File: src/rtl/count_cmd_controller.sv
// Command decoder that turns SPI command words into per-channel count gates (free-running or timed).
// Optional build macro STATUS_READBACK_EN adds a registered STATUS word and the CLR_STATUS opcode.

//  state     | meaning
//  IDLE      | no window open, all gates low
//  RUN_FREE  | gates open until STOP or a new START
//  RUN_TIMED | gates open while timer counts down from gate_len
module count_cmd_controller #(
  parameter int          CMD_W      = 32,
  parameter int          N_CH       = 4,
  parameter int          TIMER_W    = 16,
  parameter logic [31:0] START_CODE = 32'hFFFF_FFFF,
  parameter logic [31:0] STOP_CODE  = 32'h1111_1111
) (
  input  logic             CLK,
  input  logic             RST_N,
  input  logic [CMD_W-1:0] rx,
  input  logic             rxValid,
  output logic [N_CH-1:0]  COUNT_SIG,
  output logic             BUSY,
  output logic             DONE,
  output logic             ERR
`ifdef STATUS_READBACK_EN
  ,
  output logic [CMD_W-1:0] STATUS
`endif
);

  typedef enum logic [1:0] {
    IDLE      = 2'd0,
    RUN_FREE  = 2'd1,
    RUN_TIMED = 2'd2
  } state_t;

  localparam logic [CMD_W-1:0] START_W = CMD_W'(START_CODE);
  localparam logic [CMD_W-1:0] STOP_W  = CMD_W'(STOP_CODE);

  state_t             state;
  logic               vld_meta;
  logic               vld_sync;
  logic               vld_prev;
  logic               cmd_vld;
  logic [CMD_W-1:0]   cmd_q;
  logic [TIMER_W-1:0] gate_len;
  logic [TIMER_W-1:0] timer;

  logic [7:0]         opcode;
  logic [N_CH-1:0]    mask_eff;
  logic [TIMER_W-1:0] arg;
  logic [N_CH-1:0]    new_mask;
  logic               do_free;
  logic               do_timed;
  logic               do_stop;
  logic               do_len;
  logic               do_err;
`ifdef STATUS_READBACK_EN
  logic               do_clr;
  logic               err_sticky;
  logic [7:0]         mask_ext;
`endif

  // rxValid is asynchronous: synchronise, then act only on its rising edge
  always_ff @(posedge CLK or negedge RST_N) begin
    if (!RST_N) begin
      vld_meta <= 1'b0;
      vld_sync <= 1'b0;
      vld_prev <= 1'b0;
      cmd_vld  <= 1'b0;
      cmd_q    <= '0;
    end else begin
      vld_meta <= rxValid;
      vld_sync <= vld_meta;
      vld_prev <= vld_sync;
      cmd_vld  <= vld_sync & ~vld_prev;
      if (vld_sync & ~vld_prev) cmd_q <= rx;
    end
  end

  assign opcode   = cmd_q[CMD_W-1 -: 8];
  assign mask_eff = cmd_q[CMD_W-16 +: N_CH];
  assign arg      = cmd_q[TIMER_W-1:0];

  always_comb begin
    do_free  = 1'b0;
    do_timed = 1'b0;
    do_stop  = 1'b0;
    do_len   = 1'b0;
    do_err   = 1'b0;
    new_mask = mask_eff;
`ifdef STATUS_READBACK_EN
    do_clr   = 1'b0;
`endif
    if (cmd_vld) begin
      if (cmd_q == START_W) begin
        do_free  = 1'b1;
        new_mask = '1;
      end else if (cmd_q == STOP_W) begin
        do_stop = 1'b1;
      end else begin
        case (opcode)
          8'h00: ;
          8'h01: begin
            if (mask_eff == '0) do_err  = 1'b1;
            else                do_free = 1'b1;
          end
          8'h02: do_stop = 1'b1;
          8'h03: do_len  = 1'b1;
          8'h04: begin
            // a zero length would never expire, so it is rejected like an empty mask
            if (mask_eff == '0 || gate_len == '0) do_err   = 1'b1;
            else                                  do_timed = 1'b1;
          end
`ifdef STATUS_READBACK_EN
          8'h05: do_clr = 1'b1;
`endif
          default: do_err = 1'b1;
        endcase
      end
    end
  end

  always_ff @(posedge CLK or negedge RST_N) begin
    if (!RST_N) begin
      state     <= IDLE;
      COUNT_SIG <= '0;
      BUSY      <= 1'b0;
      DONE      <= 1'b0;
      ERR       <= 1'b0;
      gate_len  <= '0;
      timer     <= '0;
    end else begin
      DONE <= 1'b0;
      ERR  <= do_err;
      if (do_len) gate_len <= arg;
      // a start/stop decoded on the expiry cycle wins over the expiry
      if (do_free) begin
        state     <= RUN_FREE;
        COUNT_SIG <= new_mask;
        BUSY      <= 1'b1;
        timer     <= '0;
      end else if (do_timed) begin
        state     <= RUN_TIMED;
        COUNT_SIG <= new_mask;
        BUSY      <= 1'b1;
        timer     <= gate_len;
      end else if (do_stop) begin
        state     <= IDLE;
        COUNT_SIG <= '0;
        BUSY      <= 1'b0;
        timer     <= '0;
      end else if (state == RUN_TIMED) begin
        if (timer == TIMER_W'(1)) begin
          state     <= IDLE;
          COUNT_SIG <= '0;
          BUSY      <= 1'b0;
          DONE      <= 1'b1;
          timer     <= '0;
        end else if (timer != '0) begin
          timer <= timer - TIMER_W'(1);
        end
      end
    end
  end

`ifdef STATUS_READBACK_EN
  always_comb begin
    mask_ext            = '0;
    mask_ext[N_CH-1:0]  = COUNT_SIG;
  end

  always_ff @(posedge CLK or negedge RST_N) begin
    if (!RST_N) begin
      err_sticky <= 1'b0;
      STATUS     <= '0;
    end else begin
      if (do_clr)      err_sticky <= 1'b0;
      else if (do_err) err_sticky <= 1'b1;
      STATUS <= {state, BUSY, err_sticky, {(CMD_W-12-TIMER_W){1'b0}}, mask_ext, timer};
    end
  end
`endif

endmodule

File: config.mk
export PLATFORM = asap7
export DESIGN_NAME = count_cmd_controller
export DESIGN_NICKNAME = d
export VERILOG_FILES = /design/src/rtl/count_cmd_controller.sv
export SDC_FILE = /design/constraint.sdc
export NUM_CORES = 1
export LEC_CHECK = 0
export BUFFER_PORTS_ARGS = -buffer_cell BUFx2_ASAP7_75t_R
export CAP_MARGIN = 25
export CORE_MARGIN = 1
export CORE_UTILIZATION = 53
export CORNER = TC
export DETAILED_ROUTE_END_ITERATION = 12
export PLACE_DENSITY_LB_ADDON = 0.15
export SKIP_LAST_GASP = 1
export SYNTH_ARGS = -nofsm -noshare
export SYNTH_HDL_FRONTEND = slang
export SYNTH_SLANG_ARGS = --single-unit
File: constraint.sdc
# times in ps, capacitances in fF
create_clock -name CLK -period 410 [get_ports CLK]
set_clock_uncertainty 20 [all_clocks]
set_input_delay 61.5 -clock CLK [delete_from_list [all_inputs] [get_ports CLK]]
set_output_delay 61.5 -clock CLK [all_outputs]
set_load 3 [all_outputs]
==> reports/results.txt, run 1 <==
htree depth: 3
Vias per Instance: 6.83
largest net degree at the start of global routing: 40
Hold Crit Depth: 3
worst-path maximum fanout: 30
reg2reg start: cmd_q[6]
worst setup margin: 25.6 ps
worst slew margin relative to its limit: 39.7%
mapped cell area: 58.6 um2
Detailed Place HPWL: 815 um
via count: 4372
die width: 12.5 um
Clock Sinks: 77
CTS root buf: BUFx2
remaining global-route overflow: 0
status: complete, no violations
Hold Path Sink: cmd_q[26]
largest area contributor in the netlist: DFFASRHQNx1
worst-margin pin slew: 193 ps
most common cell in the netlist: DFFASRHQNx1
RSZ-0062 raised after global routing: no
final worst-path cycle share: 93.8%
first-iteration detailed-routing DRC count: 158
layout cell share with drive strength beyond 1: 29.6%
sequential area share after synthesis: 49.8%
clock buffer depth: 2
Peak VDD IR: 4.37 mV
Setup TNS: 0 ps
crit path capture type: flip-flop
final antenna-violating net count: 0
final hold viol count: 0
top cells by area, synth: DFFASRHQNx1, AO21x1, NOR2x1, AND4x1, NAND2x1
Mean Syn Cell Area: 0.150 um2
Synth-to-Final Area Change: 22.3%
Max Cap Viol: 0
hold crit path type: in2reg
Total Routing Usage GR: 9.51%
critical path type: reg2reg
Die Y: 12.5 um
simple-gate share of the synthesized area: 22.3%
xor and xnor area share after synthesis: 0.821%
worst reg2reg setup slack: 26 ps
Warnings, synthesis: 1
largest family of logic cells by synthesized area: simple AND/OR/NAND/NOR gates
# DRC: 0
port buffer count: 41
core area: 107 um2
HP Start: rx[26]
Adder-Cell Fraction of Synth Area: 0%
die area: 157 um2
setup slack after placement: 35.5 ps
Starting Density: 54.5%
WP data arrival: 427 ps
IO Count: 42
Placer Congestion: 0.562
minimum clock period: 384 ps
Seq cells post-synth: 77
worst endpoint required time: 452 ps
Compound-Gate Fraction of Synth Area: 20.9%
Layout Utilization: 66.7%
Critical Path Source Type: flip-flop
final setup fails: 0
FMAX: 2600 MHz
ANT cells: 0
most frequent cells after synthesis: DFFASRHQNx1, INVx1, AO21x1
synthesized netlist cell count: 391
leakage power: 0.0470 uW
CTS tree: built
WL/cell: 1.83 um
worst reg2reg endpoint: timer[1]
Cell Rows: 38
Synth async-reset ratio: 100%
Yosys cell types: 32
power density over the cells: 9030 nW/um2
vias in the first global route: 3938
global-route wire length before repair: 1890 um
Worst-path clk slew: 37 ps
CTS Buf Count: 9
Synth Flop Type: DFFASRHQNx1
post-CTS sizing: 0
Tot Pwr: 647 uW
Nets: 594
final slew viol count: 0
final wirelength: 1170 um
R2R cell count: 6
Clk Latency, worst-skew pair: 66 ps
first drt pass iteration count: 4
Synth top area share: 49.8%
==> registers in the layout, summed over array words and instances, names as in the netlist <==
register,count
cmd_q,32
gate_len,16
timer,16
COUNT_SIG,4
state,2
BUSY,1
DONE,1
ERR,1
cmd_vld,1
vld_meta,1
vld_prev,1
vld_sync,1
==> worst max-delay path by stage <==
stage	cells past startpoint	slack, ps	end	from
2_1_floorplan	7	47	COUNT_SIG[0]	cmd_q[6]
3_3_place_gp	6	41	timer[1]	cmd_q[6]
3_5_place_dp	6	35	timer[1]	cmd_q[6]
4_1_cts	6	29	timer[1]	cmd_q[6]
5_1_grt	6	21	timer[1]	cmd_q[6]
6_report	6	26	timer[1]	cmd_q[6]
==> per-stage QoR <==
stage               hold slack (ps)  cells  area (um2)
floorplan                      20.3    467        61.9
global placement               27.7    574        66.6
detailed placement             28.5    574        66.6
CTS                          0.0810    623        70.5
global route                 0.0124    640        71.7
finish                         5.89    640        71.7
==> metal layers <==
metal  routed length, um  vias up  global-route usage, %
M6                     0        0                      0
M4                   112       33                   2.21
M3                   590      294                   18.1
M1                     -     1650                      -
M5                    32        0                   3.15
M7                     0        -                      0
M2                   437     2395                   23.6
==> critical path, stage by stage, from the launching register on <==
cell and delay (ps):
DFFASRHQNx1 84, OR4x1 44, OR5x1 51, OR4x1 53, AND2x4 43, OA211x2 50, AO32x1 30
==> logic make-up (layout without fill, tap and decap cells) <==
| kind of cell | count (synthesis) | in the layout |
|---|---|---|
| other | 1 | 77 |
| buffers and inverters | 66 | 163 |
| and+or+nand+nor | 139 | 139 |
| AOI/OAI and AO/OA | 105 | 105 |
| xor gates and xnor gates | 3 | 3 |
| DFF | 77 | 77 |
==> power by group <==
group	total [uW]	switching, uW	internal (uW)
Sequential	292	53.6	238
Clock	128	76.7	51.7
Combinational	227	107	120
==> repair_timing <==
action,in CTS,in global routing
setup buffers,0,0
hold buffers,33,17
hold endpoints to repair,31,18
==> cell type report <==
cell class / instances / area, um2
Clock inverter: 3 / 0.219
Timing Repair Buffer: 99 / 7.51
Tie cell: 77 / 3.37
Tap cell: 76 / 2.22
Clock buffer: 13 / 1.25
Sequential cell: 77 / 29.2
Inverter: 48 / 2.11
Fill cell: 572 / 35.8
Multi-Input combinational cell: 247 / 25.8
==> cell usage in the layout (no fill, tap or decap), types with 2 or more instances in the layout <==
master	n
NAND3x1	2
AND5x1	3
OAI22x1	8
AO32x1	10
OA21x2	14
AO31x2	3
BUFx2	101
AND3x1	18
OR3x1	7
AO22x1	10
AND2x2	13
BUFx6f	3
OA31x2	2
XNOR2x2	3
NOR2x1	29
BUFx8	3
NAND2x1	25
BUFx3	5
AOI21x1	7
OAI21x1	2
AO211x2	2
TIEHIx1	77
OA211x2	10
DFFASRHQNx1	77
AO21x1	35
INVx3	3
AND4x1	24
OR2x2	2
OR5x1	4
OR4x1	11
INVx1	47
Power figures use the tool's default switching activity.
==> run 2: changes to the inputs <==
--- a/config.mk
+++ b/config.mk
@@ -5,6 +5,7 @@
 export SDC_FILE = /design/constraint.sdc
 export NUM_CORES = 1
 export LEC_CHECK = 0
+export ABC_AREA = 1
 export BUFFER_PORTS_ARGS = -buffer_cell BUFx2_ASAP7_75t_R
 export CAP_MARGIN = 25
 export CORE_MARGIN = 1
==> run 2 against run 1 <==
The flow now finishes with violations (negative hold slack). Maximum frequency down 3.2%. First-iteration DRC count decreased by 56%. Flip-flop and latch count is the same. Global-route usage down 0.51 points. Synthesized cell count grew 36%. Setup slack got worse by 13 ps.
==> reports/results.txt, run 2 <==
status: complete, but fails checks
failing checks: negative hold slack
Clock Power Share: 18.2%
final worst-path cycle share: 96.8%
Most flops, register: cmd_q
final slew viol count: 0
largest family of logic cells by synthesized area: simple AND/OR/NAND/NOR gates
DP Area: 80.6 um2
CP Cell Sequence: NAND2x2 > NOR2x2 > AND2x2 > NAND2x1 > OAI21x1 > AOI21x1 > NAND2x1 > OAI21x1 > BUFx10 > NOR2x1 > NOR2x1
Setup TNS: 0 ps
Adder-Cell Fraction of Synth Area: 0%
remaining global-route overflow: 0
most frequent cells after synthesis: NOR2x1, NAND2x1, DFFASRHQNx1
Max Cap Viol: 0
Nets: 725
ANT cells: 0
worst slew margin relative to its limit: 19.9%
Die Y: 13.6 um
Combinational Power Share: 45.2%
worst reg2reg endpoint: timer[5]
minimum clock period: 397 ps
worst reg2reg setup slack: 13 ps
Synth-to-Final Area Change: 17.9%
CTS root buf: BUFx4
crit path capture type: flip-flop
clock buffer depth: 2
max reg flops: 32
largest net degree at the start of global routing: 78
Synth Flop Type: DFFASRHQNx1
global-route wire length before repair: 2100 um
non-filler instance count after layout: 778
Synth top area share: 40.6%
die width: 13.6 um
routed wl M4: 74 um
Vias per Instance: 5.92
worst-path maximum fanout: 16
power density over the cells: 9300 nW/um2
leakage power: 0.0546 uW
Seq cells post-synth: 77
mapped cell area: 71.8 um2
CTS Buf Count: 9
first drt pass iteration count: 4
largest area contributor in the netlist: DFFASRHQNx1
DRT M2 WL: 485 um
Critical Path Source Type: flip-flop
Clk Latency, worst-skew pair: 64 ps
top cells by area, synth: DFFASRHQNx1, NOR2x1, NAND2x1, AO21x1, AOI21x1
Compound-Gate Fraction of Synth Area: 15.0%
most common cell in the netlist: NOR2x1
die area: 186 um2
synthesized netlist cell count: 533
Clock Sinks: 77
final hold viol count: 9
Critical Path Max Stage Delay: 81 ps
Synth async-reset ratio: 100%
Peak VDD IR: 3.68 mV
Cell Rows: 42
Reg power frac: 36.6%
final wirelength: 1230 um
Mean Syn Cell Area: 0.135 um2
worst setup margin: 12.9 ps
Slowest cell on crit path: DFFASRHQNx1
vias in the first global route: 4500
htree depth: 3
Pint: 464 uW
Detailed Place HPWL: 934 um
# placed instances: 731
RSZ-0062 raised after global routing: no
critical path type: reg2reg
core area: 132 um2
WP data arrival: 423 ps
Sw Share: 41.1%
reg2reg start: cmd_q[28]
final setup fails: 0
Placer Congestion: 0.538
WL/cell: 1.58 um
critical path launch point: cmd_q[28]
most common cell after layout, fill and taps aside: NOR2x1
Warnings, synthesis: 1
M3 wire length: 628 um
# DRC: 0
switching pwr: 323 uW
final antenna-violating net count: 0
layout cell share with drive strength beyond 1: 23.8%
top routing layer used: M5
biggest regs: cmd_q (32), gate_len (16), timer (16)
FMAX: 2520 MHz
Total Routing Usage GR: 9.00%
hold crit path type: in2async
Starting Density: 54.6%
FILL cells: 725
commonest cells after routing, fill and taps aside: NOR2x1, NAND2x1, DFFASRHQNx1, TIEHIx1, BUFx2
Worst-path clk slew: 24 ps
CTS tree: built
first-iteration detailed-routing DRC count: 70
sequential area share after synthesis: 40.6%
via count: 4605
simple-gate share of the synthesized area: 35.8%
worst-margin pin slew: 256 ps
setup slack after placement: 9.32 ps
CP Capture Point: timer[5]
xor and xnor area share after synthesis: 2.90%
IO Count: 42
port buffer count: 41
cell area after layout: 84.7 um2
Yosys cell types: 26
worst endpoint required time: 436 ps
R2R cell count: 11
Hold Worst Slack: -13.6 ps
[run 2: cell types whose count changed in the layout (fill, tap and decap cells not counted), moves of 12 or more]
| cell | change |
|---|---|
| AND4x1 | -21 |
| AO21x1 | +15 |
| AOI21x1 | +30 |
| BUFx2 | -31 |
| NAND2x1 | +57 |
| NOR2x1 | +76 |
| NOR2x2 | +23 |
| OA21x2 | -13 |
| XOR2x2 | +12 |
[run 2: power by group through the flow]
stage          logic, uW  clock network, uW  registers, uW
4_1_cts              356                146            289
3_5_place_dp         350                  0            295
5_1_grt              376                154            293
3_3_place_gp         346                  0            293
6_report             356                143            289
2_1_floorplan        310                  0            289
[run 2: timing repair]
item | CTS | global route
hold endpoints to repair | 28 | 0
setup endpoints to repair | 0 | 15
hold buffers | 29 | 0
setup buffers | 0 | 3
resized for setup | 0 | 1
[run 2: metrics by stage]
step           util [%]  power [uW]
6_report           64.3         788
5_1_grt            64.3         823
4_1_cts            64.1         792
3_5_place_dp       61.2         645
3_3_place_gp       61.2         639
2_1_floorplan         -         599
[run 2: logic make-up after synthesis]
logic type | count (synthesis)
other | 1
flip-flops | 77
buffers and inverters | 76
AO/OA/AOI/OAI | 104
XOR/XNOR | 13
AND/OR/NAND/NOR | 262
[run 2: layout make-up]
cell class / count / area (um2) / area share, %
multi-input combinational: 379 / 38.6 / 45.6
sequential: 77 / 29.2 / 34.5
timing repair buffer: 87 / 6.82 / 8.06
tie: 77 / 3.37 / 3.98
inverter: 59 / 2.60 / 3.06
tap: 84 / 2.45 / 2.89
clock buffer: 12 / 1.44 / 1.70
clock inverter: 3 / 0.233 / 0.275
[run 2: worst max-delay path, delay by kind of cell (launching register included)]
| family | cells | cell delay, ps |
|---|---|---|
| AOI/OAI and AO/OA | 3 | 77 |
| buffers and inverters | 1 | 34 |
| DFF | 1 | 81 |
| and+or+nand+nor | 7 | 157 |
[run 2: how the worst min path moves through the flow]
stage              from  slack [ps]            to
2_1_floorplan     RST_N          20          BUSY
5_1_grt           RST_N           2  COUNT_SIG[3]
4_1_cts           RST_N           3          DONE
6_report          RST_N         -14          DONE
3_5_place_dp   vld_meta          28      vld_sync
3_3_place_gp   vld_meta          27      vld_sync
[run 2: routing by layer]
layer / vias up / track usage, %
M1: 1902 / -
M2: 2501 / 20.3
M3: 169 / 18.4
M4: 33 / 2.16
M5: 0 / 3.13
M6: 0 / 0
M7: - / 0
==> run 3: changes to the inputs <==
--- a/config.mk
+++ b/config.mk
@@ -9,10 +9,10 @@
 export BUFFER_PORTS_ARGS = -buffer_cell BUFx2_ASAP7_75t_R
 export CAP_MARGIN = 25
 export CORE_MARGIN = 1
-export CORE_UTILIZATION = 53
+export CORE_UTILIZATION = 55
 export CORNER = TC
 export DETAILED_ROUTE_END_ITERATION = 12
-export PLACE_DENSITY_LB_ADDON = 0.15
+export PLACE_DENSITY = 0.87
 export SKIP_LAST_GASP = 1
 export SYNTH_ARGS = -nofsm -noshare
 export SYNTH_HDL_FRONTEND = slang
==> constraint.sdc (replaced) <==
# times in ps, capacitances in fF
create_clock -name CLK -period 410 [get_ports CLK]
set_clock_uncertainty 20 [all_clocks]
set_input_delay 82 -clock CLK [delete_from_list [all_inputs] [get_ports CLK]]
set_output_delay 82 -clock CLK [all_outputs]
set_load 3 [all_outputs]
==> run 3 against run 2 <==
The flow now finishes without violations. Cell count down 3.1%. Critical path depth unchanged. Non-clock buffer count down 25. Register-to-register slack better by 9 ps. Power up 0.50%. Utilization about the same. Clock-buffer cell count unchanged. Global-route usage down 0.21 points. Wire length down 2.7%. Combinational power down 2%. Flip-flop and latch count unchanged. Worst hold slack better by 26 ps. Largest power group unchanged. Highest routed layer unchanged.
==> reports/results.txt, run 3 (synthesized netlist as in run 2, its figures left out) <==
status: complete, no violations
Cell Rows: 42
WP data arrival: 417 ps
FMAX: 2580 MHz
power density over the cells: 9530 nW/um2
hold crit path type: in2reg
Detailed Place HPWL: 926 um
Hold Worst Slack: 12.8 ps
minimum clock period: 388 ps
ANT cells: 0
worst-path maximum fanout: 16
layout cell share with drive strength beyond 1: 21.0%
HP Start: rxValid
Hold Crit Depth: 2
Critical Path Source Type: flip-flop
final worst-path cycle share: 94.6%
final wirelength: 1190 um
worst reg2reg endpoint: timer[13]
top routing layer used: M5
remaining global-route overflow: 0
final hold viol count: 0
Die Y: 13.4 um
CTS root buf: BUFx4
port buffer count: 41
Synth-to-Final Area Change: 15.7%
critical path type: reg2reg
die area: 180 um2
Clk Latency, worst-skew pair: 66 ps
Worst-path clk slew: 23 ps
commonest cells after routing, fill and taps aside: NOR2x1, NAND2x1, DFFASRHQNx1, TIEHIx1, INVx1
biggest regs: cmd_q (32), gate_len (16), timer (16)
global-route wire length before repair: 2040 um
final antenna-violating net count: 0
CTS tree: built
via count: 4590
worst slew margin relative to its limit: 58.6%
Max Cap Viol: 0
Total Routing Usage GR: 8.79%
Tot Pwr: 792 uW
non-filler instance count after layout: 754
largest net degree at the start of global routing: 49
vias in the first global route: 4401
clock buffer depth: 2
Nets: 700
Peak VDD IR: 3.03 mV
reg2reg start: cmd_q[29]
Setup TNS: 0 ps
worst endpoint required time: 439 ps
core area: 129 um2
# placed instances: 729
routed wl M4: 109 um
Hold Path Sink: vld_meta
die width: 13.4 um
Most flops, register: cmd_q
worst-margin pin slew: 132 ps
worst reg2reg setup slack: 22 ps
Clock Sinks: 77
M3 wire length: 609 um
Vias per Instance: 6.09
first-iteration detailed-routing DRC count: 68
CTS Buf Count: 9
RSZ-0062 raised after global routing: no
# DRC: 0
max reg flops: 32
R2R cell count: 11
crit path capture type: flip-flop
DRT M2 WL: 443 um
IO Count: 42
Placer Congestion: 0.558
final setup fails: 0
final slew viol count: 0
most common cell after layout, fill and taps aside: NOR2x1
htree depth: 3
WL/cell: 1.58 um
post-CTS sizing: 0
Starting Density: 55.6%
leakage power: 0.0535 uW
first drt pass iteration count: 4
[run 3: cell count changes in the layout (fill, tap and decap cells not counted)]
| cell | previous run | this run |
|---|---|---|
| BUFx10 | 1 | 3 |
| BUFx6f | 2 | 3 |
| BUFx3 | 14 | 16 |
| BUFx2 | 70 | 42 |
| INVx5 | 0 | 1 |
| BUFx8 | 3 | 1 |
[run 3: worst max path at each step]
stage	from	to	slack, ps
detailed placement	cmd_q[28]	timer[3]	12
CTS	cmd_q[28]	timer[3]	9
floorplan	cmd_q[29]	timer[11]	6
global route	cmd_q[29]	timer[4]	7
finish	cmd_q[29]	timer[13]	22
global placement	cmd_q[29]	timer[5]	22
[run 3: per-stage QoR]
| stage | setup slack, ps | util [%] | area [um2] |
|---|---|---|---|
| after global routing | 6.68 | 64.3 | 83.1 |
| after floorplan | 5.68 | - | 75.2 |
| after CTS | 8.63 | 63.8 | 82.4 |
| final | 22.0 | 64.3 | 83.1 |
| after detailed placement | 11.8 | 62.3 | 80.5 |
| after global placement | 21.8 | 62.3 | 80.5 |
[run 3: repair_timing]
action | 4_1_cts | 5_1_grt
setup endpoints to repair | 0 | 16
setup buffers | 0 | 8
endpoints found under the hold margin | 1 | 0
hold buffers | 1 | 0
[run 3: power breakdown]
part	internal (uW)	leakage [uW]	switching, uW	total, uW
Clock	72.5	0.00231	79.6	152
Sequential	237	0.0126	52.6	290
Combinational	156	0.0386	194	350
Total	466	0.0535	326	792
[run 3: metal layers]
| layer | vias to the layer above | GRT usage, % |
|---|---|---|
| M1 | 1853 | - |
| M2 | 2476 | 20.2 |
| M3 | 225 | 17.5 |
| M4 | 36 | 3.15 |
| M5 | 0 | 2.16 |
| M6 | 0 | 0 |
| M7 | - | 0 |
[run 3: layout make-up]
class / count / area (um2)
Clock buffer: 12 / 1.50
Clock inverter: 4 / 0.335
Multi-Input combinational cell: 379 / 38.6
Fill cell: 666 / 46.1
Inverter: 59 / 2.60
Tap cell: 84 / 2.45
Tie cell: 77 / 3.37
Timing Repair Buffer: 62 / 5.10
Sequential cell: 77 / 29.2
[run 3: worst max-delay path, stage by stage, from the launching register on]
cell,delay (ps)
DFFASRHQNx1,83
NAND2x2,23
NOR2x2,17
AND2x2,32
NAND2x1,23
OAI21x1,26
AOI21x1,24
NAND2x1,26
OAI21x1,20
BUFx6f,35
NOR2x2,22
NOR2x2,11
